## config.mk

```make
export PLATFORM = asap7
export DESIGN_NAME = axi_addr_router_flat
export DESIGN_NICKNAME = d
export VERILOG_FILES = /design/src/rtl/axi_addr_router_if.sv /design/src/rtl/axi_addr_router.sv /design/src/flat_wrapper.sv
export SDC_FILE = /design/constraint.sdc
export NUM_CORES = 1
export LEC_CHECK = 0
export ABC_AREA = 1
export BUFFER_PORTS_ARGS = -buffer_cell BUFx2_ASAP7_75t_R
export CAP_MARGIN = 15
export CORE_MARGIN = 2
export CORE_UTILIZATION = 54
export CORNER = BC
export CTS_CLUSTER_SIZE = 25
export DETAILED_ROUTE_END_ITERATION = 10
export GPL_ROUTABILITY_DRIVEN = 0
export MAX_ROUTING_LAYER = M5
export PLACE_DENSITY = 0.83
export SLEW_MARGIN = 20
export SYNTH_ARGS = -nofsm -noshare
export SYNTH_HDL_FRONTEND = slang
export SYNTH_SLANG_ARGS = --single-unit
```

## constraint.sdc

```tcl
# times in ps, capacitances in fF
create_clock -name clk -period 370 [get_ports clk]
set_clock_uncertainty 20 [all_clocks]
set_input_delay 55.5 -clock clk [delete_from_list [all_inputs] [get_ports clk]]
set_output_delay 55.5 -clock clk [all_outputs]
set_load 2 [all_outputs]
```

## src/rtl/axi_addr_router_if.sv

```systemverilog
// -----------------------------------------------------------------------------
// axi_addr_router_if
//   Bundles the address-channel signals around axi_addr_router.
//
//   Parameters
//     ADDR_W   address width
//     NUM_SLV  number of decoded regions (width of m_sel)
//
//   Signals
//     a_valid / a_ready / a_addr            upstream address handshake
//     m_valid / m_ready / m_addr / m_sel    registered output to the interconnect
//     m_decerr                              held address hit no region
//     rsp_done                              one pulse per completed transaction
//     outs_cnt                              outstanding transaction count
//
//   Modports
//     slave   router side: consumes the upstream channel, drives the output
//     master  environment side: drives the upstream channel, consumes output
// -----------------------------------------------------------------------------
interface axi_addr_router_if #(
    parameter int ADDR_W  = 32,
    parameter int NUM_SLV = 6
);
    logic               a_valid;
    logic               a_ready;
    logic [ADDR_W-1:0]  a_addr;
    logic               m_valid;
    logic               m_ready;
    logic [ADDR_W-1:0]  m_addr;
    logic [NUM_SLV-1:0] m_sel;
    logic               m_decerr;
    logic               rsp_done;
    logic [3:0]         outs_cnt;

    modport slave (
        input  a_valid, a_addr, m_ready, rsp_done,
        output a_ready, m_valid, m_addr, m_sel, m_decerr, outs_cnt
    );

    modport master (
        output a_valid, a_addr, m_ready, rsp_done,
        input  a_ready, m_valid, m_addr, m_sel, m_decerr, outs_cnt
    );
endinterface

```

## src/rtl/axi_addr_router.sv

```systemverilog
// -----------------------------------------------------------------------------
// axi_addr_router
//   Registered AXI address-channel decoder (one instance per AW or AR channel).
//   The upstream address is decoded against a parameter region table; the
//   address, a one-hot slave select and a decode-error flag are presented on a
//   single-entry valid/ready output stage. Outstanding transactions are
//   counted and new addresses stall while the count is at MAX_OUTS.
//
//   Optional feature (macro AXI_ROUTER_ORDER_LOCK_EN):
//     When defined, a new address whose decoded target differs from the target
//     of the transactions still outstanding is stalled until all of their
//     responses have returned. This keeps responses from different slaves
//     from completing out of order. When undefined, no target register exists
//     and only the MAX_OUTS limit stalls.
//
//   Parameters
//     ADDR_W    address width
//     NUM_SLV   number of regions / width of m_sel
//     SLV_BASE  region bases, slot i at [i*ADDR_W +: ADDR_W]
//     SLV_MASK  region compare masks, packed like SLV_BASE
//     MAX_OUTS  outstanding transaction limit, 1..15
//
//   Ports
//     clk       clock
//     rst       synchronous active-high reset
//     bus       axi_addr_router_if.slave (upstream channel, output stage,
//               rsp_done pulse, outs_cnt)
// -----------------------------------------------------------------------------
module axi_addr_router #(
    parameter int ADDR_W  = 32,
    parameter int NUM_SLV = 6,
    parameter logic [NUM_SLV*ADDR_W-1:0] SLV_BASE = {
        32'h8000_0000,   // 5 reserved high
        32'h4000_0000,   // 4 reserved
        32'h7000_0000,   // 3 APB
        32'h4000_0000,   // 2 MTIMER
        32'h4000_0000,   // 1 KPLIC
        32'h0000_0000    // 0 FLASH
    },
    parameter logic [NUM_SLV*ADDR_W-1:0] SLV_MASK = {
        32'h8000_0000,
        32'hC000_0000,
        32'hF000_0000,
        32'hF000_0000,
        32'hFC00_0000,
        32'hC000_0000
    },
    parameter int MAX_OUTS = 4
) (
    input  logic                clk,
    input  logic                rst,
    axi_addr_router_if.slave    bus
);

    localparam logic [3:0] MAX_OUTS_C = 4'(MAX_OUTS);

    // ------------------------------------------------------------------
    // Region decode
    // ------------------------------------------------------------------
    logic [NUM_SLV-1:0] hit_vec;
    logic [NUM_SLV-1:0] dec_sel;
    logic               dec_err;

    always_comb begin
        hit_vec = '0;
        for (int i = 0; i < NUM_SLV; i++) begin
            hit_vec[i] = ((bus.a_addr & SLV_MASK[i*ADDR_W +: ADDR_W])
                          == SLV_BASE[i*ADDR_W +: ADDR_W]);
        end
    end

    // Lowest hitting slot wins so overlapping regions resolve by priority.
    always_comb begin
        dec_sel = '0;
        dec_err = 1'b1;
        for (int i = 0; i < NUM_SLV; i++) begin
            if (hit_vec[i] && dec_err) begin
                dec_sel[i] = 1'b1;
                dec_err    = 1'b0;
            end
        end
    end

    // ------------------------------------------------------------------
    // State
    // ------------------------------------------------------------------
    logic               m_valid_q,  m_valid_d;
    logic [ADDR_W-1:0]  m_addr_q,   m_addr_d;
    logic [NUM_SLV-1:0] m_sel_q,    m_sel_d;
    logic               m_decerr_q, m_decerr_d;
    logic [3:0]         outs_cnt_q, outs_cnt_d;

    logic stall;
    logic lock;
    logic a_ready;
    logic accept;
    logic rsp_dec;

    // ------------------------------------------------------------------
    // Ordering lock
    // ------------------------------------------------------------------
`ifdef AXI_ROUTER_ORDER_LOCK_EN
    // Target of the outstanding transactions. A decode error is held as an
    // all-zero select, so comparing the select alone also covers decerr.
    logic [NUM_SLV-1:0] tgt_q, tgt_d;

    always_comb begin
        tgt_d = tgt_q;
        if (accept) begin
            tgt_d = dec_sel;
        end
    end

    always_ff @(posedge clk) begin
        if (rst) begin
            tgt_q <= '0;
        end else begin
            tgt_q <= tgt_d;
        end
    end

    assign lock = (outs_cnt_q != 4'd0) && (dec_sel != tgt_q);
`else
    assign lock = 1'b0;
`endif

    // ------------------------------------------------------------------
    // Handshake
    // ------------------------------------------------------------------
    // Stall uses the registered count only, so a same-cycle rsp_done never
    // opens the input early; a_ready stays independent of a_valid.
    assign stall   = (outs_cnt_q == MAX_OUTS_C) || lock;
    assign a_ready = !stall && (!m_valid_q || bus.m_ready);
    assign accept  = bus.a_valid && a_ready;
    assign rsp_dec = bus.rsp_done && (outs_cnt_q != 4'd0);

    // ------------------------------------------------------------------
    // Output stage and outstanding counter
    // ------------------------------------------------------------------
    always_comb begin
        m_valid_d  = m_valid_q;
        m_addr_d   = m_addr_q;
        m_sel_d    = m_sel_q;
        m_decerr_d = m_decerr_q;
        outs_cnt_d = outs_cnt_q;

        if (accept) begin
            m_valid_d  = 1'b1;
            m_addr_d   = bus.a_addr;
            m_sel_d    = dec_sel;
            m_decerr_d = dec_err;
        end else if (m_valid_q && bus.m_ready) begin
            m_valid_d  = 1'b0;
        end

        // Decerr transactions count too: the default slave responds to them.
        if (accept && !rsp_dec) begin
            outs_cnt_d = outs_cnt_q + 4'd1;
        end else if (!accept && rsp_dec) begin
            outs_cnt_d = outs_cnt_q - 4'd1;
        end
    end

    always_ff @(posedge clk) begin
        if (rst) begin
            m_valid_q  <= 1'b0;
            m_addr_q   <= '0;
            m_sel_q    <= '0;
            m_decerr_q <= 1'b0;
            outs_cnt_q <= 4'd0;
        end else begin
            m_valid_q  <= m_valid_d;
            m_addr_q   <= m_addr_d;
            m_sel_q    <= m_sel_d;
            m_decerr_q <= m_decerr_d;
            outs_cnt_q <= outs_cnt_d;
        end
    end

    assign bus.a_ready  = a_ready;
    assign bus.m_valid  = m_valid_q;
    assign bus.m_addr   = m_addr_q;
    assign bus.m_sel    = m_sel_q;
    assign bus.m_decerr = m_decerr_q;
    assign bus.outs_cnt = outs_cnt_q;

endmodule

```

## src/flat_wrapper.sv

```systemverilog
// flat-port wrapper written by rule: the top's interface ports become plain ports
module axi_addr_router_flat 
#(
    parameter int ADDR_W  = 32,
    parameter int NUM_SLV = 6,
    parameter logic [NUM_SLV*ADDR_W-1:0] SLV_BASE = {
        32'h8000_0000,                     
        32'h4000_0000,                
        32'h7000_0000,           
        32'h4000_0000,              
        32'h4000_0000,             
        32'h0000_0000              
    },
    parameter logic [NUM_SLV*ADDR_W-1:0] SLV_MASK = {
        32'h8000_0000,
        32'hC000_0000,
        32'hF000_0000,
        32'hF000_0000,
        32'hFC00_0000,
        32'hC000_0000
    },
    parameter int MAX_OUTS = 4
)
  (clk, rst, bus_a_valid, bus_a_addr, bus_m_ready, bus_rsp_done, bus_a_ready, bus_m_valid, bus_m_addr, bus_m_sel, bus_m_decerr, bus_outs_cnt);
  axi_addr_router_if #(.ADDR_W(ADDR_W), .NUM_SLV(NUM_SLV)) bus_i ();
  input  logic clk;
  input  logic rst;
  input wire logic [$bits(bus_i.a_valid)-1:0] bus_a_valid;
  input wire logic [$bits(bus_i.a_addr)-1:0] bus_a_addr;
  input wire logic [$bits(bus_i.m_ready)-1:0] bus_m_ready;
  input wire logic [$bits(bus_i.rsp_done)-1:0] bus_rsp_done;
  output wire logic [$bits(bus_i.a_ready)-1:0] bus_a_ready;
  output wire logic [$bits(bus_i.m_valid)-1:0] bus_m_valid;
  output wire logic [$bits(bus_i.m_addr)-1:0] bus_m_addr;
  output wire logic [$bits(bus_i.m_sel)-1:0] bus_m_sel;
  output wire logic [$bits(bus_i.m_decerr)-1:0] bus_m_decerr;
  output wire logic [$bits(bus_i.outs_cnt)-1:0] bus_outs_cnt;
  assign bus_i.a_valid = bus_a_valid;
  assign bus_i.a_addr = bus_a_addr;
  assign bus_i.m_ready = bus_m_ready;
  assign bus_i.rsp_done = bus_rsp_done;
  assign bus_a_ready = bus_i.a_ready;
  assign bus_m_valid = bus_i.m_valid;
  assign bus_m_addr = bus_i.m_addr;
  assign bus_m_sel = bus_i.m_sel;
  assign bus_m_decerr = bus_i.m_decerr;
  assign bus_outs_cnt = bus_i.outs_cnt;
  axi_addr_router #(.ADDR_W(ADDR_W), .NUM_SLV(NUM_SLV), .SLV_BASE(SLV_BASE), .SLV_MASK(SLV_MASK), .MAX_OUTS(MAX_OUTS)) u_core (.clk(clk), .rst(rst), .bus(bus_i));
endmodule
```

# [After elaboration in Yosys (flattened, before gate mapping)]
# Index checks and enable logic that the tools add are counted.
[word_totals] regBits=44 output_inout_bits=45
[classes] n_reduce_logical=20 n_eq_ne=5 mux=16 addsub=2
[ops] cell="zero test 32 bit" count=1
[ops] cell="2-to-1 mux 1 bit" count=14
[ops] cell="== test 4 x 3 -> 1 bit, second input constant" count=3
[ops] cell="logical AND 1 bit" count=11
[ops] cell="2-to-1 mux 4 bit" count=2
[ops] cell="== test 6 x 5 -> 1 bit, second input constant" count=1
[ops] cell="adder 4 x 1 -> 4 bit, second input constant" count=1
[ops] cell="zero test 1 bit" count=4
[ops] cell="nonzero test 2 bit" count=2
[ops] cell="nonzero test 4 bit" count=1
[ops] cell="subtractor 4 x 1 -> 4 bit, second input constant" count=1
[ops] cell="== test 2 x 1 -> 1 bit, second input constant" count=1
[ops] cell="logical OR 1 bit" count=1

# [Longest topological paths before layout]
[depth] word_depth=12 mapped_depth=11 ltp_nobuf=11

# [Least setup slack after synthesis]
# OpenSTA, ideal clock, no wires.
[synth_path] path_kind="flip-flop to flip-flop" startpoint="reg u_core.outs_cnt_q[0], in the netlist u_core.bus.outs_cnt[0]" endpoint="reg u_core.outs_cnt_q[2], in the netlist u_core.bus.outs_cnt[2]" n_path_buf=0 setup_ps=15.3 t_required_ps=334.7 path_stages_with_launch=11 arrival_time_ps=211.5 period_less_slack_ps=246.9 path_slack_ps=123.1 cell_sequence="DFFHQNx1 -> NAND2x1 -> OAI21x1 -> INVx1 -> NOR2x2 -> FAx1 -> INVx1 -> OAI21x1 -> NAND2x1 -> AND2x2 -> NOR2x2"
[synth_between] elab_chain_len=7 elab_cells_between_ends=15
[synth_lines] element="start: declaration" line_no="axi_addr_router.sv:91" text="logic [3:0] outs_cnt_q, outs_cnt_d;"
[synth_lines] element="start signal: assignment" line_no="axi_addr_router.sv:176" text="outs_cnt_q <= outs_cnt_d;"
[synth_lines] element="parallel branches: the longest is 7 deep, another holds subtractor 4 x 1 -> 4 bit"
# Several ways; the timed one is not identified. The select of a mux whose other input is x is not followed.
# A chain may end at the register's enable or synchronous reset.

# [Worst setup path after layout]
# Ends and elaborated chain as after synthesis.

==> run_results.csv <==
group,metric,value,unit
outcome,outcome,"finished clean",
detailed_routing,wire_per_inst,1.741,um
critical_path,path_class,"reg -> reg",
sta,final.min_clock_period,259.0,ps
cts,htree_levels,2,
cells_and_area,drive_gt1_frac,0.5700,
detailed_routing,ant_nets,0,
sta,tightest_slew,110.9,ps
cells_and_area,syn2layout_area_growth,24.23,%
cells_and_area,final_net_count,338,
cts,clock_latency,39,ps
yosys,yosys.area.top_type_share,0.4312,
critical_path,critPathCaptureType,"flip-flop",
detailed_routing,drtIter0Drc,72,
sta,rsz0062_at_grt,"false",
die,start_util,0.5633,
sta,timing.setup.tns,0,ps
detailed_routing,num_vias,2049,
die,die_area,126.6,um^2
critical_path,arrival,270,ps
hold_path,hp-class,"in -> reg",
run,cap_violations,0,
sta,fmax,3861,MHz
detailed_routing,via_per_inst,5.821,
yosys,synthesis.area,28.40,um^2
sta,slew_violations,0,
sta,slew_headroom,0.6533,
die,die_w,11.25,um
cts,cts_setup_buffers,0,
yosys,seq_area_frac_synth,0.4312,
grt,grt_pass1_vias,1997,
critical_path,required,381,ps
detailed_routing,drc_errors,0,
yosys,ys_top_cells_by_area,"DFFHQNx1, OA21x2, INVx1",
yosys,syn_avg_cell_area,0.1262,um^2
cells_and_area,fill_cells,302,
critical_path,cp_cell_sequence,"NAND2x1 -> OAI21x1 -> INVx1 -> NOR2x2 -> FAx1 -> INVx1 -> OAI21x1 -> NAND2x1 -> AND2x2 -> NOR2x2",
place,placedInstanceArea,34.38,um^2
power,power.leakage,0.02055,uW
cts,cts_buffers,5,
place,place_ws,111.0,ps
detailed_routing,wl,613,um
die,design.core.area,50.42,um^2
yosys,synth.distinct_cells,24,
cts,clock-root-buffer,"BUFx2",
cts,ctsHoldBuffers,0,
power,irDropWorstVdd,3955,uV
cells_and_area,fin_util,0.6998,
grt,grt_first_pass_wirelength,953,um
place,portBuffers,80,
detailed_routing,firstDrtPassIters,2,
cells_and_area,stdcell_area,35.28,um^2
die,die_y,11.25,um
critical_path,crit_family,"simple AND/OR/NAND/NOR gates",
cells_and_area,antenna_cells,0,
cts,cts_sinks,42,
cts,cts_max_path_buffers,2,
cts,clk_pin_slew,28,ps
grt,overflow,0,
sta,setup_viol,0,
yosys,synth_cells,225,
cells_and_area,mostFrequentLayoutCells,"BUFx2, OA21x2, INVx1",
die,std_cell_rows,26,
cells_and_area,final_common_cell,"BUFx2",
critical_path,path_buf_inv,2,
yosys,ys_ff_latch,42,
yosys,ys_warn_count,1,
place,dpl.hpwl,478,um
die,num_io_pins,82,
sta,timing.final.crit_share,0.6999,
critical_path,worst-path-max-fanout,6,
critical_path,cp-start-kind,"flip-flop",
sta,final.setup.worst_slack,111.0,ps
critical_path,max_stage_delay,59,ps
critical_path,critPathSlowestCell,"DFFHQNx1",
cts,cts_resized,0,
yosys,synth_nets,263,
cts,cts_tree,"done",
sta,hold_viol_final,0,
grt,track_usage,0.07769,
yosys,yosysTopAreaCell,"DFFHQNx1",
grt,grt_max_degree,40,
power,p_per_area,18390,nW/um^2
==> Yosys cell counts (all sizes together) <==
cell type,count
OA21,67
INV,51
DFFHQN,42
BUF,15
NAND2,12
NOR2,9
OAI21,8
AOI21,5
AND2,3
AND3,2
AND4,2
AO21,2
OA211,2
AOI211,1
FA,1
NAND3,1
OR4,1
TIELO,1
==> cell type report <==
type / count / area, um^2 / share of cell area
Clock buffer: 7 / 0.8311 / 0.02355
Sequential cell: 42 / 12.25 / 0.3471
Inverter: 51 / 2.333 / 0.06612
Multi-Input combinational cell: 116 / 12.23 / 0.3467
Tie cell: 1 / 0.04374 / 0.001240
Timing Repair Buffer: 83 / 6.080 / 0.1723
Tap cell: 52 / 1.516 / 0.04298
==> state kept, by name, indices dropped and copies added, names as in the netlist <==
name and count:
u_core.bus.m_addr 32, u_core.bus.m_valid 1, u_core.bus.m_sel 5, u_core.bus.outs_cnt 4
==> report_power, final <==
group	internal, uW	switching, uW	leakage (uW)
Sequential	231	25.4	0.00675
Combinational	131	151	0.0131
Clock	55.0	55.2	0.000674
Total	417	232	0.0205
==> metrics by stage <==
step | hold slack (ps) | total power (uW) | instances
global placement | 20.30 | 545.8 | 344
finish | 7.597 | 649.0 | 352
detailed placement | 20.47 | 547.9 | 344
CTS | 1.182 | 653.2 | 351
floorplan | 18.79 | 496.2 | 225
global route | 4.863 | 673.4 | 352
==> kinds of logic after synthesis <==
| group | Yosys count | synth area share |
|---|---|---|
| AO/OA/AOI/OAI | 85 | 0.3147 |
| buffers and inverters | 66 | 0.1366 |
| flip-flops | 42 | 0.4312 |
| AND/OR/NAND/NOR | 30 | 0.1088 |
| adder cells (fa/ha/maj) | 1 | 0.007187 |
| other | 1 | 0.001540 |
==> per-layer routing <==
layer / up-vias / wire length [um] / track usage
M4: 48 / 72 / 0.03849
M1: 850 / - / -
M3: 121 / 249 / 0.1016
M2: 1030 / 232 / 0.1232
M6: 0 / 0 / -
M5: 0 / 58 / 0.03298
M7: - / 0 / -
==> final timing paths <==
kind	start	depth (start not counted)	endpoint	slack, ps
worst max-delay path	u_core.bus.outs_cnt[0]	10	u_core.bus.outs_cnt[2]	111
worst min register to register	u_core.bus.m_sel[0]	1	u_core.bus.m_sel[0]	21
worst max register to register	u_core.bus.outs_cnt[0]	10	u_core.bus.outs_cnt[2]	111
worst min-delay path	bus_a_addr[22]	2	u_core.bus.m_addr[22]	8
Power figures use the tool's default switching activity.
